==> config.mk <==
export PLATFORM = ihp-sg13g2
export DESIGN_NAME = simeck_enc_sequencer
export DESIGN_NICKNAME = d
export VERILOG_FILES = /design/src/rtl/simeck_enc_sequencer.sv
export SDC_FILE = /design/constraint.sdc
export NUM_CORES = 1
export LEC_CHECK = 0
export BUFFER_PORTS_ARGS = -buffer_cell sg13g2_buf_2
export CAP_MARGIN = 20
export CORE_AREA = 18 18 171 174
export CTS_CLUSTER_SIZE = 7
export DETAILED_ROUTE_END_ITERATION = 8
export DIE_AREA = 0 0 189 192
export PLACE_DENSITY = 0.66
export RECOVER_POWER = 50
export SYNTH_ARGS = -nofsm -noshare
export SYNTH_HDL_FRONTEND = slang
export SYNTH_SLANG_ARGS = --single-unit
==> constraint.sdc <==
create_clock -name clk -period 2.1 [get_ports clk]
set_input_delay 0.315 -clock clk [delete_from_list [all_inputs] [get_ports clk]]
set_output_delay 0.315 -clock clk [all_outputs]
set_load 0.1 [all_outputs]
==> src/rtl/simeck_enc_sequencer.sv <==
// Load/round/save sequencer feeding the Simeck encryptor datapath.
// Optional macro SIMECK_SEQ_BACKPRESSURE_EN: DONE waits for done_ready instead of pulsing.
module simeck_enc_sequencer #(
  parameter int DATAW    = 16,
  parameter int ROUNDS   = 32,
  parameter int KEYWORDS = 4
) (
  input  logic                         clk,
  input  logic                         reset,
  input  logic                         start_valid,
  output logic                         start_ready,
  input  logic [2*DATAW-1:0]           plaintext,
  input  logic [KEYWORDS*DATAW-1:0]    key_in,
  output logic [DATAW-1:0]             data,
  output logic [DATAW-1:0]             key,
  output logic                         dctr,
  output logic                         kctr,
  output logic                         lfsrset,
  output logic                         shiftregReset,
  output logic                         save,
  output logic                         done_valid,
  input  logic                         done_ready,
  output logic [$clog2(ROUNDS+1)-1:0]  round
);

  localparam int MAXC = (KEYWORDS > ROUNDS) ? KEYWORDS - 1 : ROUNDS - 1;
  localparam int CW   = (MAXC < 1) ? 1 : $clog2(MAXC + 1);
  localparam int RW   = $clog2(ROUNDS + 1);
  localparam logic [CW-1:0] CNT_MAX   = CW'(MAXC);
  localparam logic [CW-1:0] LOAD_LAST = CW'(KEYWORDS - 1);
  localparam logic [CW-1:0] RUN_LAST  = CW'(ROUNDS - 1);

  typedef enum logic [2:0] {S_IDLE, S_LOAD, S_RUN, S_SAVE, S_DONE} state_t;

  state_t                      state_q, state_d;
  logic [CW-1:0]               cnt_q, cnt_d, cnt_inc;
  logic [2*DATAW-1:0]          pt_q, pt_d;
  logic [KEYWORDS*DATAW-1:0]   key_q, key_d;
  logic                        save_q, save_d;

  always_ff @(posedge clk) begin
    if (!reset) begin
      state_q <= S_IDLE;
      cnt_q   <= '0;
      pt_q    <= '0;
      key_q   <= '0;
      save_q  <= 1'b0;
    end else begin
      state_q <= state_d;
      cnt_q   <= cnt_d;
      pt_q    <= pt_d;
      key_q   <= key_d;
      save_q  <= save_d;
    end
  end

  always_comb begin
    state_d = state_q;
    cnt_inc = (cnt_q == CNT_MAX) ? cnt_q : cnt_q + 1'b1;
    cnt_d   = cnt_inc;
    pt_d    = pt_q;
    key_d   = key_q;
    case (state_q)
      S_IDLE: begin
        cnt_d = '0;
        if (start_valid) begin
          state_d = S_LOAD;
          pt_d    = plaintext;
          key_d   = key_in;
        end
      end
      S_LOAD: begin
        if (cnt_q == LOAD_LAST) begin
          state_d = S_RUN;
          cnt_d   = '0;
        end
      end
      S_RUN: begin
        if (cnt_q == RUN_LAST) begin
          state_d = S_SAVE;
          cnt_d   = '0;
        end
      end
      S_SAVE: begin
        state_d = S_DONE;
        cnt_d   = '0;
      end
      S_DONE: begin
        cnt_d = '0;
`ifdef SIMECK_SEQ_BACKPRESSURE_EN
        if (done_ready) state_d = S_IDLE;
`else
        state_d = S_IDLE;
`endif
      end
      default: begin
        state_d = S_IDLE;
        cnt_d   = '0;
      end
    endcase
    // save comes from its own flop so the datapath sees a glitch-free edge
    save_d = (state_d == S_SAVE);
  end

  always_comb begin
    start_ready   = 1'b0;
    shiftregReset = 1'b0;
    lfsrset       = 1'b0;
    dctr          = 1'b0;
    kctr          = 1'b0;
    done_valid    = 1'b0;
    data          = '0;
    key           = '0;
    round         = '0;
    case (state_q)
      S_IDLE: begin
        start_ready   = 1'b1;
        shiftregReset = 1'b1;
      end
      S_LOAD: begin
        lfsrset = 1'b1;
        if (cnt_q == '0)            data = pt_q[2*DATAW-1:DATAW];
        else if (cnt_q == CW'(1))   data = pt_q[DATAW-1:0];
        for (int k = 0; k < KEYWORDS; k++)
          if (cnt_q == CW'(k)) key = key_q[k*DATAW +: DATAW];
      end
      S_RUN: begin
        dctr  = 1'b1;
        kctr  = 1'b1;
        round = RW'(cnt_q);
      end
      S_SAVE: begin
        dctr = 1'b1;
        kctr = 1'b1;
      end
      S_DONE: done_valid = 1'b1;
      default: ;
    endcase
  end

  assign save = save_q;

endmodule
==> ihp-sg13g2_excerpts/config.mk <==
# Some lines of ihp-sg13g2/config.mk
# The design's config.mk overrides what is set with ?=.
export DONT_USE_CELLS += \
sg13g2_lgcp_1 \
sg13g2_sighold \
sg13g2_slgcp_1 \
sg13g2_dfrbp_2
export MIN_ROUTING_LAYER    ?= Metal2
export MAX_ROUTING_LAYER    ?= Metal5
==> ihp-sg13g2_excerpts/tech.lef <==
# Some lines of ihp-sg13g2/lef/sg13g2_tech.lef
LAYER Metal1
  TYPE ROUTING ;
  DIRECTION HORIZONTAL ;
  PITCH 0.42 ;
  WIDTH 0.16 ;
END Metal1
LAYER Metal2
  TYPE ROUTING ;
  DIRECTION VERTICAL ;
  PITCH 0.48 ;
  WIDTH 0.20 ;
END Metal2
LAYER Metal3
  TYPE ROUTING ;
  DIRECTION HORIZONTAL ;
  PITCH 0.42 ;
  WIDTH 0.20 ;
END Metal3
LAYER Metal4
  TYPE ROUTING ;
  DIRECTION VERTICAL ;
  PITCH 0.48 ;
  WIDTH 0.20 ;
END Metal4
LAYER Metal5
  TYPE ROUTING ;
  DIRECTION HORIZONTAL ;
  PITCH 0.42 ;
  WIDTH 0.20 ;
END Metal5
# Some lines of ihp-sg13g2/lef/sg13g2_stdcell.lef
SITE CoreSite
  CLASS CORE ;
  SIZE 0.48 BY 3.78 ;
END CoreSite
==> ihp-sg13g2_excerpts/setRC.tcl <==
# Some lines of ihp-sg13g2/setRC.tcl
# kohm/um and pF/um, for estimates until the routed wires are extracted.
set_layer_rc -layer Metal2 -resistance 2.53519E-03 -capacitance 1.69121E-04
set_layer_rc -layer Metal3 -resistance 1.54329E-03 -capacitance 1.82832E-04
set_layer_rc -layer Metal4 -resistance 6.31424E-04 -capacitance 1.66454E-04
set_layer_rc -layer Metal5 -resistance 6.84051E-04 -capacitance 8.57431E-05
set_wire_rc -signal -resistance 2.07259E-03 -capacitance 1.73072E-04
set_wire_rc -clock -resistance 2.48603E-03 -capacitance 1.44812E-04
==> ihp-sg13g2_excerpts/cells.lib <==
/* An excerpt, not the whole library; the values are those that the flow read. Cells: for some kinds
   of gate, the type with the most instances after synthesis of the first run. Some cells of the
   worst setup path after synthesis of the first run are included. Delay tables are given for some
   arcs of that path. Further tables are examples, with their first few index points only.
   Everything else is left out. */
/* ihp-sg13g2/lib/sg13g2_stdcell_typ_1p20V_25C.lib */
library (sg13g2_stdcell_typ_1p20V_25C) {
  delay_model : table_lookup;
  capacitive_load_unit (1,pf);
  leakage_power_unit : "1pW";
  time_unit : "1ns";
  voltage_unit : "1V";
  nom_temperature : 25;
  nom_voltage : 1.2;
  operating_conditions (sg13g2_stdcell_typ_1p20V_25C) {
    process : 1;
    temperature : 25;
    voltage : 1.2;
  }
  power_lut_template (POWER_7x7ds1) {
    variable_1 : input_transition_time;
    variable_2 : total_output_net_capacitance;
  }
  lu_table_template (TIMING_DELAY_7x7ds1) {
    variable_1 : input_net_transition;
    variable_2 : total_output_net_capacitance;
  }
  power_lut_template (passive_POWER_7x1ds1) {
    variable_1 : input_transition_time;
  }
  cell (sg13g2_a21oi_1) {
    area : 9.072;
    cell_leakage_power : 114.477;
    pin (Y) {
      direction : "output";
      function : "!((A1*A2)+B1)";
      max_capacitance : 0.3;
      internal_power () {
        related_pin : "B1";
        rise_power (POWER_7x7ds1) {
          index_1 ("0.0186, 0.0966, 0.174");
          index_2 ("0.001, 0.0234, 0.039");
          values ( \
            "0.00220478, 0.00264468, 0.0026041", \
            "0.00214634, 0.00240001, 0.00244723", \
            "0.00229774, 0.00232475, 0.00238325" \
          );
        }
      }
    }
    pin (A1) {
      direction : "input";
      capacitance : 0.00301392;
    }
    pin (A2) {
      direction : "input";
      capacitance : 0.00304949;
    }
    pin (B1) {
      direction : "input";
      capacitance : 0.00287829;
    }
  }
  cell (sg13g2_and2_1) {
    area : 9.072;
    cell_leakage_power : 137.61;
    pin (X) {
      direction : "output";
      function : "(A*B)";
      max_capacitance : 0.3;
    }
    pin (A) {
      direction : "input";
      capacitance : 0.00254256;
    }
    pin (B) {
      direction : "input";
      capacitance : 0.00253612;
    }
  }
  cell (sg13g2_buf_1) {
    area : 7.2576;
    cell_leakage_power : 110.317;
    pin (X) {
      direction : "output";
      function : "A";
      max_capacitance : 0.3;
    }
    pin (A) {
      direction : "input";
      capacitance : 0.00226339;
    }
  }
  cell (sg13g2_buf_4) {
    area : 14.5152;
    pin (X) {
      direction : "output";
      function : "A";
      max_capacitance : 1.2;
      timing () {
        related_pin : "A";
        timing_sense : positive_unate;
        timing_type : combinational;
        cell_rise (TIMING_DELAY_7x7ds1) {
          index_1 ("0.0186, 0.0966, 0.174, 0.3294, 0.6408, 1.263, 2.5074");
          index_2 ("0.001, 0.0936, 0.156, 0.2592, 0.432, 0.72, 1.2");
          values ( \
            "0.0708627, 0.146472, 0.190494, 0.262318, 0.382614, 0.582578, 0.915767", \
            "0.112562, 0.189354, 0.233147, 0.305124, 0.425221, 0.625319, 0.958699", \
            "0.142069, 0.221334, 0.264958, 0.336668, 0.456993, 0.657009, 0.989728", \
            "0.186016, 0.270647, 0.313167, 0.384914, 0.504516, 0.704125, 1.03711", \
            "0.250398, 0.343617, 0.387176, 0.458528, 0.576566, 0.774763, 1.10751", \
            "0.343592, 0.452729, 0.497676, 0.567669, 0.685707, 0.882699, 1.21466", \
            "0.476174, 0.609273, 0.659483, 0.731131, 0.84833, 1.04444, 1.3752" \
          );
        }
      }
    }
    pin (A) {
      direction : "input";
      capacitance : 0.00370215;
    }
  }
  cell (sg13g2_dfrbpq_1) {
    area : 48.9888;
    cell_leakage_power : 510.516;
    pin (Q) {
      direction : "output";
      function : "IQ";
      max_capacitance : 0.3;
    }
    pin (CLK) {
      direction : "input";
      capacitance : 0.00276968;
      internal_power () {
        rise_power (passive_POWER_7x1ds1) {
          index_1 ("0.0186, 0.0966, 0.174");
          values ( \
            "0.0110468, 0.0106605, 0.0106869" \
          );
        }
      }
    }
    pin (D) {
      direction : "input";
      capacitance : 0.00141962;
    }
    pin (RESET_B) {
      direction : "input";
      capacitance : 0.00508666;
    }
    ff (IQ,IQN) {
      clear : "RESET_B'";
      clocked_on : "CLK";
      next_state : "D";
    }
  }
  cell (sg13g2_inv_1) {
    area : 5.4432;
    pin (Y) {
      direction : "output";
      function : "!(A)";
      max_capacitance : 0.3;
      timing () {
        related_pin : "A";
        timing_sense : negative_unate;
        timing_type : combinational;
        cell_fall (TIMING_DELAY_7x7ds1) {
          index_1 ("0.0186, 0.0966, 0.174, 0.3294, 0.6408, 1.263, 2.5074");
          index_2 ("0.001, 0.0234, 0.039, 0.0648, 0.108, 0.18, 0.3");
          values ( \
            "0.0198838, 0.0721482, 0.106608, 0.163526, 0.258838, 0.417664, 0.68239", \
            "0.0396842, 0.11785, 0.155482, 0.21366, 0.309006, 0.467732, 0.732414", \
            "0.0504068, 0.151895, 0.196172, 0.259858, 0.357974, 0.517016, 0.781368", \
            "0.0639681, 0.20284, 0.259958, 0.33725, 0.447722, 0.613551, 0.87889", \
            "0.0825663, 0.278092, 0.355484, 0.457674, 0.59548, 0.788178, 1.07181", \
            "0.10692, 0.382434, 0.493138, 0.633677, 0.820791, 1.06594, 1.40599", \
            "0.138582, 0.518518, 0.678865, 0.883179, 1.1421, 1.4823, 1.92415" \
          );
        }
      }
    }
    pin (A) {
      direction : "input";
      capacitance : 0.00286745;
    }
  }
  cell (sg13g2_nand2_1) {
    area : 7.2576;
    cell_leakage_power : 81.2456;
    pin (Y) {
      direction : "output";
      function : "!(A*B)";
      max_capacitance : 0.3;
    }
    pin (A) {
      direction : "input";
      capacitance : 0.00288593;
    }
    pin (B) {
      direction : "input";
      capacitance : 0.00297812;
    }
  }
}
### Word-level counts from Yosys, hierarchy flattened

Cells that the tools add are included.

| storage, ports and cells | value |
|---|---|
| register bits after elaboration | 105 |
| output and inout bits | 45 |
| logic and storage cells | 40 |

| cells by class | value |
|---|---|
| add/subtract/negate cells | 1 |
| equality and inequality tests | 9 |
| muxes and demuxes | 21 |
| reduce and logical (&&, ||, !) cells | 4 |

Operators with widths:

| kind | number |
|---|---|
| $mux 16 | 8 |
| $mux 5 | 4 |
| $pmux 3 s4 | 1 |
| $eq 5x2->1 const B | 2 |
| $pmux 5 s2 | 1 |
| $eq 3x2->1 const B | 3 |
| $mux 3 | 3 |
| $add 5x1->5 const B | 1 |
| $eq 5x1->1 const B | 1 |
| $eq 5x5->1 const B | 1 |
| $logic_not 5->1 | 1 |
| $mux 1 | 4 |
| $eq 3x1->1 const B | 1 |
| $eq 3x3->1 const B | 1 |
| $logic_not 3->1 | 1 |
| $reduce_and 2->1 | 1 |
| $reduce_or 2->1 | 1 |

### Longest topological paths before layout

Gate-level depths: netlist of the first run.

| depth | value |
|---|---|
| word-level depth | 6 |
| depth in mapped cells | 9 |
| depth with buffers taken out | 4 |

### Worst setup path after synthesis of the first run

No wires, ideal clock.

| timing | value |
|---|---|
| path type | reg-to-output |
| start point | reg state_q[1] |
| end point | out kctr |
| data arrival time | 1423 ps |
| path slack | 362 ps |
| stages on the path, launching flop included | 5 |
| cell sequence | dfrbpq_1 buf_4 inv_1 nor2_1 buf_1 |

| on the way | value |
|---|---|
| word-level cells in the longest chain between the ends | 3 |

RTL lines:

| what | RTL line | source |
|---|---|---|
| start: declaration | 35 | `state_t state_q, state_d;` |
| start signal: assignment | 49 | `state_q <= state_d;` |
| $eq 3x2->1 | - |  |
| $reduce_or 2->1 (no line) (*) | - |  |
| $mux 1 (*) | - |  |
| end: declaration | 17 | `output logic kctr,` |

Every way passes the cells marked *; elsewhere a longest branch is shown, timed or not.

### Worst setup path after layout of the first run

| timing | value |
|---|---|
| start point | reg state_q[2] |
| end point | out data[12] |

| on the way | value |
|---|---|
| word-level cells in the longest chain between the ends | 2 |

RTL lines:

| what | RTL line | source |
|---|---|---|
| $eq 3x1->1 | 115 | `case (state_q)` |
| $mux 16 | 115 |  |
| end: declaration | 14 | `output logic [DATAW-1:0] data,` |

No other way between the ends.

### Cells and area after synthesis of the first run, for the excerpt's cell types

Cells by type:

| cell | number | total area (µm²) |
|---|---|---|
| a21oi_1 | 117 | 1061.4 |
| dfrbpq_1 | 105 | 5143.8 |
| nand2_1 | 101 | 733.0 |
| and2_1 | 37 | 335.7 |
| buf_1 | 37 | 268.5 |
| inv_1 | 5 | 27.2 |
| buf_4 | 4 | 58.1 |
| types not in the excerpt (21) | 188 | 2264.3 |
| total | 594 | 9892.1 |

### Cell delays on the worst setup path before layout of the first run

No wires, ideal clock.

| start of the path | value |
|---|---|
| path type | reg-to-output |
| launch clock arrival | 0.0000 ns |

Arcs:

| cell | timing arc | transitions | input slew (ns) | output load (pF) | arc delay (ns) |
|---|---|---|---|---|---|
| dfrbpq_1 | CLK -> Q | rise -> rise | 0.0000 | 0.0039 | 0.1557 |
| buf_4 | A -> X | rise -> rise | 0.0281 | 0.0315 | 0.1009 |
| inv_1 | A -> Y | rise -> fall | 0.0484 | 0.0057 | 0.0404 |
| nor2_1 | B -> Y | fall -> rise | 0.0294 | 0.1049 | 0.6415 |
| buf_1 | A -> X | rise -> rise | 0.8613 | 0.1000 | 0.4843 |

| end of the path | value |
|---|---|
| data arrival time | 1.4228 ns |
| required time | 1.7850 ns |
| path slack | 0.3622 ns |

==> impl_metrics.tcl, run 1 <==
set metrics [dict create \
    drt-total-wl_mm 22.5 \
    synth_compound_area_frac 0.114 \
    switchingPower_w 0.000949 \
    power_frac_clock 0.338 \
    port_buffers 142 \
    nets 977 \
    insertion_delay_ps 300 \
    intPower_w 0.00418 \
    synth_ff_type "dfrbpq_1" \
    yosysWarnings 1 \
    dr_wl_metal3_mm 9.54 \
    leakage_nw 746 \
    ys_seq_area_frac 0.520 \
    start_util 0.418 \
    cts_max_path_buffers 2 \
    num_rows 41 \
    wl_per_cell_um 25.5 \
    setup_ws_ps 167 \
    die_w_um 189 \
    multi_input_area_um2 4120 \
    root_buffer "buf_8" \
    drive_gt1_frac 0.192 \
    p_per_area_nw_per_um2 404 \
    r2r_slack_ps 480 \
    period_needed_ps 1930 \
    diodes 0 \
    place.detailed.hpwl_mm 18.4 \
    tns_ps 0 \
    rsz0062_at_grt "no" \
    outcome "finished, violations left" \
    fillers 1357 \
    clock-sinks 105 \
    drt_first_pass_iters 4 \
    ant_nets 0 \
    fmax_ghz 0.517 \
    die_h_um 192 \
    yosys.area_share.xor_xnor 0.00147 \
    yosys.area.top_type "dfrbpq_1" \
    finClkSkew_ps 2.66 \
    finalCritPeriodShare 0.921 \
    regArea_um2 5140 \
    drv_fanout 1 \
    cp_max_fo 8 \
    total_power_w 0.00513 \
    metal2_length_mm 12.6 \
    synthDistinctLibCells 28 \
    crit_type "flip-flop to primary output" \
    grt_overflow 0 \
    avgSynthCellArea_um2 16.7 \
    grt_util_metal4 0 \
    grt_pass1_wl_mm 34.5 \
    syn_to_final_growth_pct 28.5 \
    drv_slew 0 \
    dpl-instance-area_um2 11900 \
    synth-simple-area-share 0.240 \
    combinationalPowerShare 0.100 \
    drc 0 \
    critPathLaunchType "flip-flop" \
    nWellTaps 0 \
    ios 145 \
    cap_violations 0 \
    ys_ff_latch 105 \
    antenna_found_initial 0 \
    cts_setup_buffers 0 \
    setup_viol 0 \
    die_area_um2 36300 \
    gr-usage-all-layers 0.0837 \
    dp_slack_ps 483 \
    worstSetupEndpointType "primary output" \
    synth_mux_area_frac 0.0616 \
    vias 4847 \
    cts_max_level 4 \
    synth_common_cells "a21oi_1, dfrbpq_1, nand2_1" \
    critPathArrivalTime_ps 1620 \
    netlist_area_um2 9890 \
    synthTopCellsByArea "dfrbpq_1, a21oi_1, nand3_1, nand2_1, mux4_1" \
    use_metal2 0.216 \
    cts_hold_buf 0 \
    cts_made_buffers 17 \
    peakVddDrop_uv 8240 \
    hold_violations 0 \
    metal4_length_um 287 \
    synth_comb_area_leader "simple AND/OR/NAND/NOR gates" \
    seqPwrFrac 0.562 \
    cts_tree "built" \
    yosysTopAreaCellShare 0.520 \
    busiest_layer "Metal2" \
    grt_max_degree 17 \
    syn-instance-count 594 \
    gp_congestion 0.571 \
    gr-usage-metal3 0.129 \
    required_ps 1780 \
    clkTransAtPathRegs_ps 30 \
    violations "fanout limit" \
    final_cell_area_um2 12700 \
    drt_iter0_drc 250 \
    grt_pass1_vias 5168 \
    viasPerCell 5.50 \
    slew_headroom 0.827 \
    core_region_area_um2 23700 \
    hold_class "primary input to flip-flop" \
    cts-resized-gates 0 \
    switching_share 0.185 \
    synth_most_common_cell "a21oi_1" \
    worst_slew_pin_slew_ps 435 \
]
metrics by stage:
stage,hold WS [ps],instances,utilization
after detailed placement,287,858,0.505
after floorplan,277,698,-
after CTS,169,882,0.538
after global routing,171,882,0.538
after global placement,283,858,0.505
final,191,882,0.538
cells in the final DEF (no fill, tap or decap):
cell,instances
a21oi_1,117
a221oi_1,1
a22oi_1,1
and2_1,37
and3_1,2
buf_1,83
buf_16,16
buf_2,140
buf_8,1
dfrbpq_1,105
inv_1,12
mux4_1,16
nand2_1,101
nand2b_1,1
nand2b_2,1
nand3_1,99
nand4_1,1
nor2_1,14
nor2_2,10
nor2b_1,2
nor3_1,8
nor3_2,1
nor4_1,1
o21ai_1,4
or3_1,1
tiehi,105
tielo,1
xnor2_1,1
state kept, by name, summed over array words and instances (netlist names):
name     flops
cnt_q        5
key_q       64
pt_q        32
save         1
state_q      3
routing by layer:
metal | part of all wire | vias to the layer above
Metal1 | - | 2599
Metal2 | 0.56 | 2186
Metal3 | 0.42 | 62
Metal4 | 0.013 | 0
Metal5 | 0 | -
cells by family (layout without fill, tap and decap cells):
kind of cell	after synthesis	after routing
simple gates	279	279
compound gates	123	123
flops	105	105
buf+inv	68	252
mux	16	16
other cells	2	106
xor+xnor	1	1
layout make-up:
cell class / count / area share
clock buffer: 17 / 0.0589
timing repair buffer: 223 / 0.147
clock inverter: 7 / 0.00300
sequential: 105 / 0.405
tie: 106 / 0.0605
inverter: 5 / 0.00214
multi-input combinational: 419 / 0.324
path summary, 6_finish.rpt:
path                         startpoint                      to  cells past startpoint
hold reg to reg   key_q[5]$_SDFFE_PN0P_   key_q[5]$_SDFFE_PN0P_                      2
setup reg to reg  state_q[2]$_SDFF_PN0_  key_q[49]$_SDFFE_PN0P_                      7
setup / recovery  state_q[2]$_SDFF_PN0_                data[12]                      7
hold / removal             plaintext[2]    pt_q[2]$_SDFFE_PN0P_                      3
critical path, stage by stage (launching register included):
cell and delay [ps]:
dfrbpq_1 180, buf_1 140, nand2b_1 170, nor3_2 180
nand2b_2 120, buf_1 210, nor2_2 100, buf_2 230
power by group through the flow:
stage,logic (W),clock network [W],registers [W]
2_1_floorplan,0.000360,0,0.00289
3_3_place_gp,0.000501,0,0.00291
3_5_place_dp,0.000511,0,0.00291
4_1_cts,0.000513,0.00177,0.00289
5_1_grt,0.000563,0.00183,0.00289
6_report,0.000512,0.00173,0.00289
(Power assumes the default switching activity.)
==> inputs of run 2 (changes only) <==
--- a/config.mk
+++ b/config.mk
@@ -13,6 +13,7 @@
 export DIE_AREA = 0 0 189 192
 export PLACE_DENSITY = 0.66
 export RECOVER_POWER = 50
+export REMOVE_ABC_BUFFERS = 1
 export SYNTH_ARGS = -nofsm -noshare
 export SYNTH_HDL_FRONTEND = slang
 export SYNTH_SLANG_ARGS = --single-unit
==> run 2 against run 1 <==
The flow still finishes with violations (fanout limit). Critical path type unchanged. Non-clock buffer count up 1. Critical path depth down 2. Sequential share of layout area down 1.3 points. Largest power group unchanged. Maximum frequency up 1.7%. Combinational power up 4.3%. Sequential cell count unchanged. Global-route usage down 0.25 points. Largest cell class unchanged. Die area unchanged.
==> impl_metrics.tcl, run 2 (same netlist as run 1, synthesis figures left out) <==
set metrics [dict create \
    mostFrequentLayoutCells "buf_2, a21oi_1, dfrbpq_1, tiehi, nand2_1" \
    period_needed_ps 1900 \
    intPower_w 0.00420 \
    utilization 0.556 \
    gp_congestion 0.544 \
    drv_slew 0 \
    cts_made_buffers 17 \
    die_h_um 192 \
    path_buf_inv 2 \
    setup_viol 0 \
    grt_pass1_wl_mm 33.7 \
    cts_max_level 4 \
    insertion_delay_ps 310 \
    gr-usage-all-layers 0.0812 \
    drt_iter0_drc 203 \
    finalCritPeriodShare 0.905 \
    diodes 0 \
    dp_cells 859 \
    fillers 1345 \
    syn_to_final_growth_pct 32.9 \
    critPathArrivalTime_ps 1590 \
    antenna_found_initial 0 \
    multi_input_area_um2 4120 \
    switching_share 0.183 \
    top_register "key_q" \
    critPathLaunchType "flip-flop" \
    worstSetupEndpointType "primary output" \
    grt_max_degree 17 \
    final_cell_area_um2 13100 \
    clkTransAtPathRegs_ps 30 \
    wl_per_cell_um 24.5 \
    mostFrequentLayoutCell "buf_2" \
    p_per_area_nw_per_um2 392 \
    required_ps 1780 \
    place.detailed.hpwl_mm 17.6 \
    grt_overflow 0 \
    drt_first_pass_iters 4 \
    max_stage_delay_ps 290 \
    cts_max_path_buffers 2 \
    crit_type "flip-flop to primary output" \
    switchingPower_w 0.000943 \
    hold_class "primary input to flip-flop" \
    cts_tree "built" \
    cts_hold_buf 0 \
    slew_headroom 0.820 \
    finClkSkew_ps 13.5 \
    leakage_nw 732 \
    drc 0 \
    viasPerCell 5.42 \
    port_buffers 142 \
    path_cells "nand2b_1 > nor3_2 > buf_1 > and2_1 > buf_2" \
    drv_fanout 1 \
    die_w_um 189 \
    cp_slowest_cell "buf_1" \
    nets 978 \
    violations "fanout limit" \
    nWellTaps 0 \
    core_region_area_um2 23700 \
    drt-total-wl_mm 21.7 \
    clock-sinks 105 \
    ios 145 \
    cts_setup_buffers 0 \
    grt_pass1_vias 5110 \
    cap_violations 0 \
    start_util 0.418 \
    regArea_um2 5140 \
    total_power_w 0.00515 \
    combinationalPowerShare 0.104 \
    cp_max_fo 8 \
    num_rows 41 \
    ant_nets 0 \
    seqPwrFrac 0.560 \
    peakVddDrop_uv 3080 \
    fmax_ghz 0.526 \
    power_frac_clock 0.336 \
    dpl-instance-area_um2 12400 \
    cts-resized-gates 0 \
    reg_top3 "key_q x64, pt_q x32, cnt_q x5" \
    worst_slew_pin_slew_ps 450 \
    outcome "finished, violations left" \
    die_area_um2 36300 \
    layoutNonFillerInstCount 883 \
    largest_reg_flops 64 \
    drive_gt1_frac 0.193 \
    vias 4782 \
    crit_family "simple AND/OR/NAND/NOR gates" \
    rsz0062_at_grt "no" \
    hold_violations 0 \
    root_buffer "buf_8" \
]
==> run 2: changes by cell type in the layout (fill, tap and decap cells not counted) <==
cell,delta
buf_2,-15
buf_8,+6
buf_4,+1
buf_16,+9
==> run 2: per-layer routing <==
| layer | up-vias | wire [um] | track usage |
|---|---|---|---|
| Metal1 | 2600 | - | - |
| Metal2 | 2120 | 11500 | 0.204 |
| Metal3 | 62 | 9900 | 0.130 |
| Metal4 | 0 | 318 | 0 |
| Metal5 | - | 0 | 0 |
==> run 2: power groups by stage <==
| stage | sequential [W] | clock [W] | combinational, W |
|---|---|---|---|
| 2_1_floorplan | 0.00290 | 0 | 0.000318 |
| 3_3_place_gp | 0.00290 | 0 | 0.000525 |
| 3_5_place_dp | 0.00291 | 0 | 0.000534 |
| 4_1_cts | 0.00288 | 0.00177 | 0.000536 |
| 5_1_grt | 0.00289 | 0.00184 | 0.000585 |
| 6_report | 0.00288 | 0.00173 | 0.000534 |
==> run 2: per-stage QoR <==
| stage | setup WS, ps | hold WS (ps) | setup TNS (ps) |
|---|---|---|---|
| floorplan | -3280 | 277 | -317890 |
| global placement | 510 | 285 | 0 |
| detailed placement | 494 | 288 | 0 |
| CTS | 165 | 173 | 0 |
| global route | 58.2 | 140 | 0 |
| finish | 200 | 181 | 0 |
==> run 2: area by class of cell <==
| type | instances | area share |
|---|---|---|
| sequential | 105 | 0.391 |
| multi-input combinational | 419 | 0.313 |
| timing repair buffer | 224 | 0.175 |
| tie | 106 | 0.0585 |
| clock buffer | 17 | 0.0570 |
| clock inverter | 7 | 0.00290 |
| inverter | 5 | 0.00207 |
==> run 2: path summary, 6_finish.rpt <==
check                   startpoint                     end  slack (ps)  cells past startpoint
min reg2reg   pt_q[9]$_SDFFE_PN0P_    pt_q[9]$_SDFFE_PN0P_         300                      2
max reg2reg  state_q[2]$_SDFF_PN0_  key_q[55]$_SDFFE_PN0P_         360                      8
min                   plaintext[9]    pt_q[9]$_SDFFE_PN0P_         180                      3
max          state_q[0]$_SDFF_PN0_                  key[2]         200                      5
==> run 2: worst register-to-register path, stage delays in order, from the launching register on <==
cell	delay, ps
dfrbpq_1	180
buf_1	130
nor3_1	400
nand2_1	290
buf_4	170
buf_1	140
buf_1	170
nand2_1	70
a21oi_1	70
==> inputs of run 3 (changes only) <==
--- a/config.mk
+++ b/config.mk
@@ -11,7 +11,7 @@
 export CTS_CLUSTER_SIZE = 7
 export DETAILED_ROUTE_END_ITERATION = 8
 export DIE_AREA = 0 0 189 192
-export PLACE_DENSITY = 0.66
+export PLACE_DENSITY = 0.69
 export RECOVER_POWER = 50
 export REMOVE_ABC_BUFFERS = 1
 export SYNTH_ARGS = -nofsm -noshare
==> constraint.sdc (replaced) <==
create_clock -name clk -period 1.7 [get_ports clk]
set_input_delay 0.255 -clock clk [delete_from_list [all_inputs] [get_ports clk]]
set_output_delay 0.255 -clock clk [all_outputs]
set_load 0.1 [all_outputs]
==> run 3 against run 2 <==
The run still ends with fanout limit unresolved. Critical path depth increased by 1. Global-route usage decreased by 0.27 points. Final area increased by 6.8%. Sequential power increased by 24%. Clock skew increased by 1.6 ps. Combinational power increased by 36%. Critical endpoint is now data[3]. Largest cell class unchanged.
==> impl_metrics.tcl, run 3 (same netlist as run 1, synthesis figures left out) <==
set metrics [dict create \
    outcome "finished, violations left" \
    violations "fanout limit" \
    top_register "key_q" \
    crit_family "simple AND/OR/NAND/NOR gates" \
    grt_pass1_vias 5042 \
    clock-sinks 105 \
    core_region_area_um2 23700 \
    p_per_area_nw_per_um2 458 \
    r2r_slack_ps 240 \
    worstSetupEndpointType "primary output" \
    die_h_um 192 \
    finalCritPeriodShare 0.956 \
    grt_max_degree 17 \
    hold_violations 0 \
    crit_type "flip-flop to primary output" \
    cts_tree "built" \
    num_rows 41 \
    gr-usage-all-layers 0.0785 \
    setup_viol 0 \
    rsz0062_at_grt "yes" \
    ios 145 \
    drt-total-wl_mm 21.2 \
    insertion_delay_ps 300 \
    seqPwrFrac 0.555 \
    finClkSkew_ps 15.1 \
    ant_nets 0 \
    r2r-start "cnt_q[1]$_SDFF_PN0_" \
    tns_ps 0 \
    cp_max_fo 4 \
    die_area_um2 36300 \
    start_util 0.418 \
    path_cells "or3_1 > nor3_2 > buf_1 > nand2b_2 > nor2_1 > buf_16" \
    period_needed_ps 1620 \
    cts_hold_buf 0 \
    place.detailed.hpwl_mm 16.9 \
    port_buffers 142 \
    drive_gt1_frac 0.229 \
    mostFrequentLayoutCells "buf_2, a21oi_1, tiehi, nand2_1, dfrbpq_1" \
    slew_headroom 0.833 \
    cap_violations 0 \
    intPower_w 0.00525 \
    max_stage_delay_ps 220 \
    viasPerCell 5.21 \
    cts_max_level 4 \
    cp_slowest_cell "nor2_1" \
    r2r-end "state_q[0]$_SDFF_PN0_" \
    critPathArrivalTime_ps 1370 \
    drt_iter0_drc 218 \
    critPathLaunchType "flip-flop" \
    diodes 0 \
    endpoint "data[3]" \
    drc 0 \
    drv_slew 0 \
    hold_class "primary input to flip-flop" \
    peakVddDrop_uv 11900 \
    drt_first_pass_iters 4 \
    fmax_ghz 0.615 \
    power_frac_clock 0.333 \
    largest_reg_flops 64 \
    switchingPower_w 0.00117 \
    reg_top3 "key_q x64, pt_q x32, cnt_q x5" \
    syn_to_final_growth_pct 41.9 \
    startpoint "cnt_q[3]$_SDFF_PN0_" \
    nWellTaps 0 \
    root_buffer "buf_8" \
    gp_congestion 0.536 \
    clkTransAtPathRegs_ps 30 \
    worst_slew_pin_slew_ps 419 \
    drv_fanout 1 \
    cts_made_buffers 17 \
    antenna_found_initial 0 \
    grt_pass1_wl_mm 32.7 \
    grt_overflow 0 \
    reg2reg_depth 6 \
    worst-path-stages 6 \
    utilization 0.593 \
    timing.hold.ws_ps 131 \
    switching_share 0.183 \
    combinationalPowerShare 0.113 \
    path_buf_inv 2 \
    die_w_um 189 \
    wl_per_cell_um 23.6 \
    nets 991 \
    vias 4664 \
    mostFrequentLayoutCell "buf_2" \
    required_ps 1440 \
    leakage_nw 711 \
    cts_max_path_buffers 2 \
]
-- run 3: final cells by class --
class	instances	area (um2)
repair buffers	237	3140
multi-input cells	419	4150
clock buffers	17	749
clock inverters	7	38.1
tie cells	106	769
fillers	1249	9620
inverters	5	29.0
flip-flops and latches	105	5150
-- run 3: worst min path at each step --
stage | to | slack (ps) | startpoint | cells after the start
6_report | key_q[39]$_SDFFE_PN0P_ | 130 | key_in[39] | 3
4_1_cts | key_q[5]$_SDFFE_PN0P_ | 110 | key_in[5] | 3
2_1_floorplan | pt_q[0]$_SDFFE_PN0P_ | 280 | pt_q[0]$_SDFFE_PN0P_ | 2
3_3_place_gp | pt_q[16]$_SDFFE_PN0P_ | 280 | pt_q[16]$_SDFFE_PN0P_ | 2
5_1_grt | pt_q[21]$_SDFFE_PN0P_ | 90 | plaintext[21] | 3
3_5_place_dp | pt_q[20]$_SDFFE_PN0P_ | 290 | pt_q[20]$_SDFFE_PN0P_ | 2
-- run 3: layer usage --
metal	vias to the layer above	wire, um	GRT usage
Metal5	-	0	0
Metal4	0	152	0
Metal3	33	9110	0.122
Metal2	1997	11900	0.202
Metal1	2634	-	-
-- run 3: timing repair --
item	4_1_cts	5_1_grt
gates resized for setup	10	26
setup buffers	0	8
setup endpoints to repair	26	36
cloned	0	0
pin swaps	0	8
-- run 3: worst register-to-register path, stage by stage, from the launching register on --
cell	delay [ps]
dfrbpq_1	320
buf_1	230
buf_1	200
nand4_1	240
nor4_1	210
a21oi_1	70
a21oi_1	80
-- run 3: power by group through the flow --
stage	Combinational [W]	Sequential (W)	Clock (W)
after floorplan	0.000393	0.00359	0
after global placement	0.000694	0.00359	0
after detailed placement	0.000702	0.00359	0
after CTS	0.000708	0.00356	0.00218
after global routing	0.000789	0.00357	0.00227
final	0.000724	0.00356	0.00214
-- run 3: through the flow --
step                instance area (um2)  total power (W)  worst slack, ps  instances
finish                            14000          0.00642             75.3        896
global placement                  13000          0.00428              232        864
global route                      14000          0.00663            -60.2        896
floorplan                         10100          0.00398            -3680        635
CTS                               13800          0.00645            -28.9        888
detailed placement                13000          0.00430              245        864
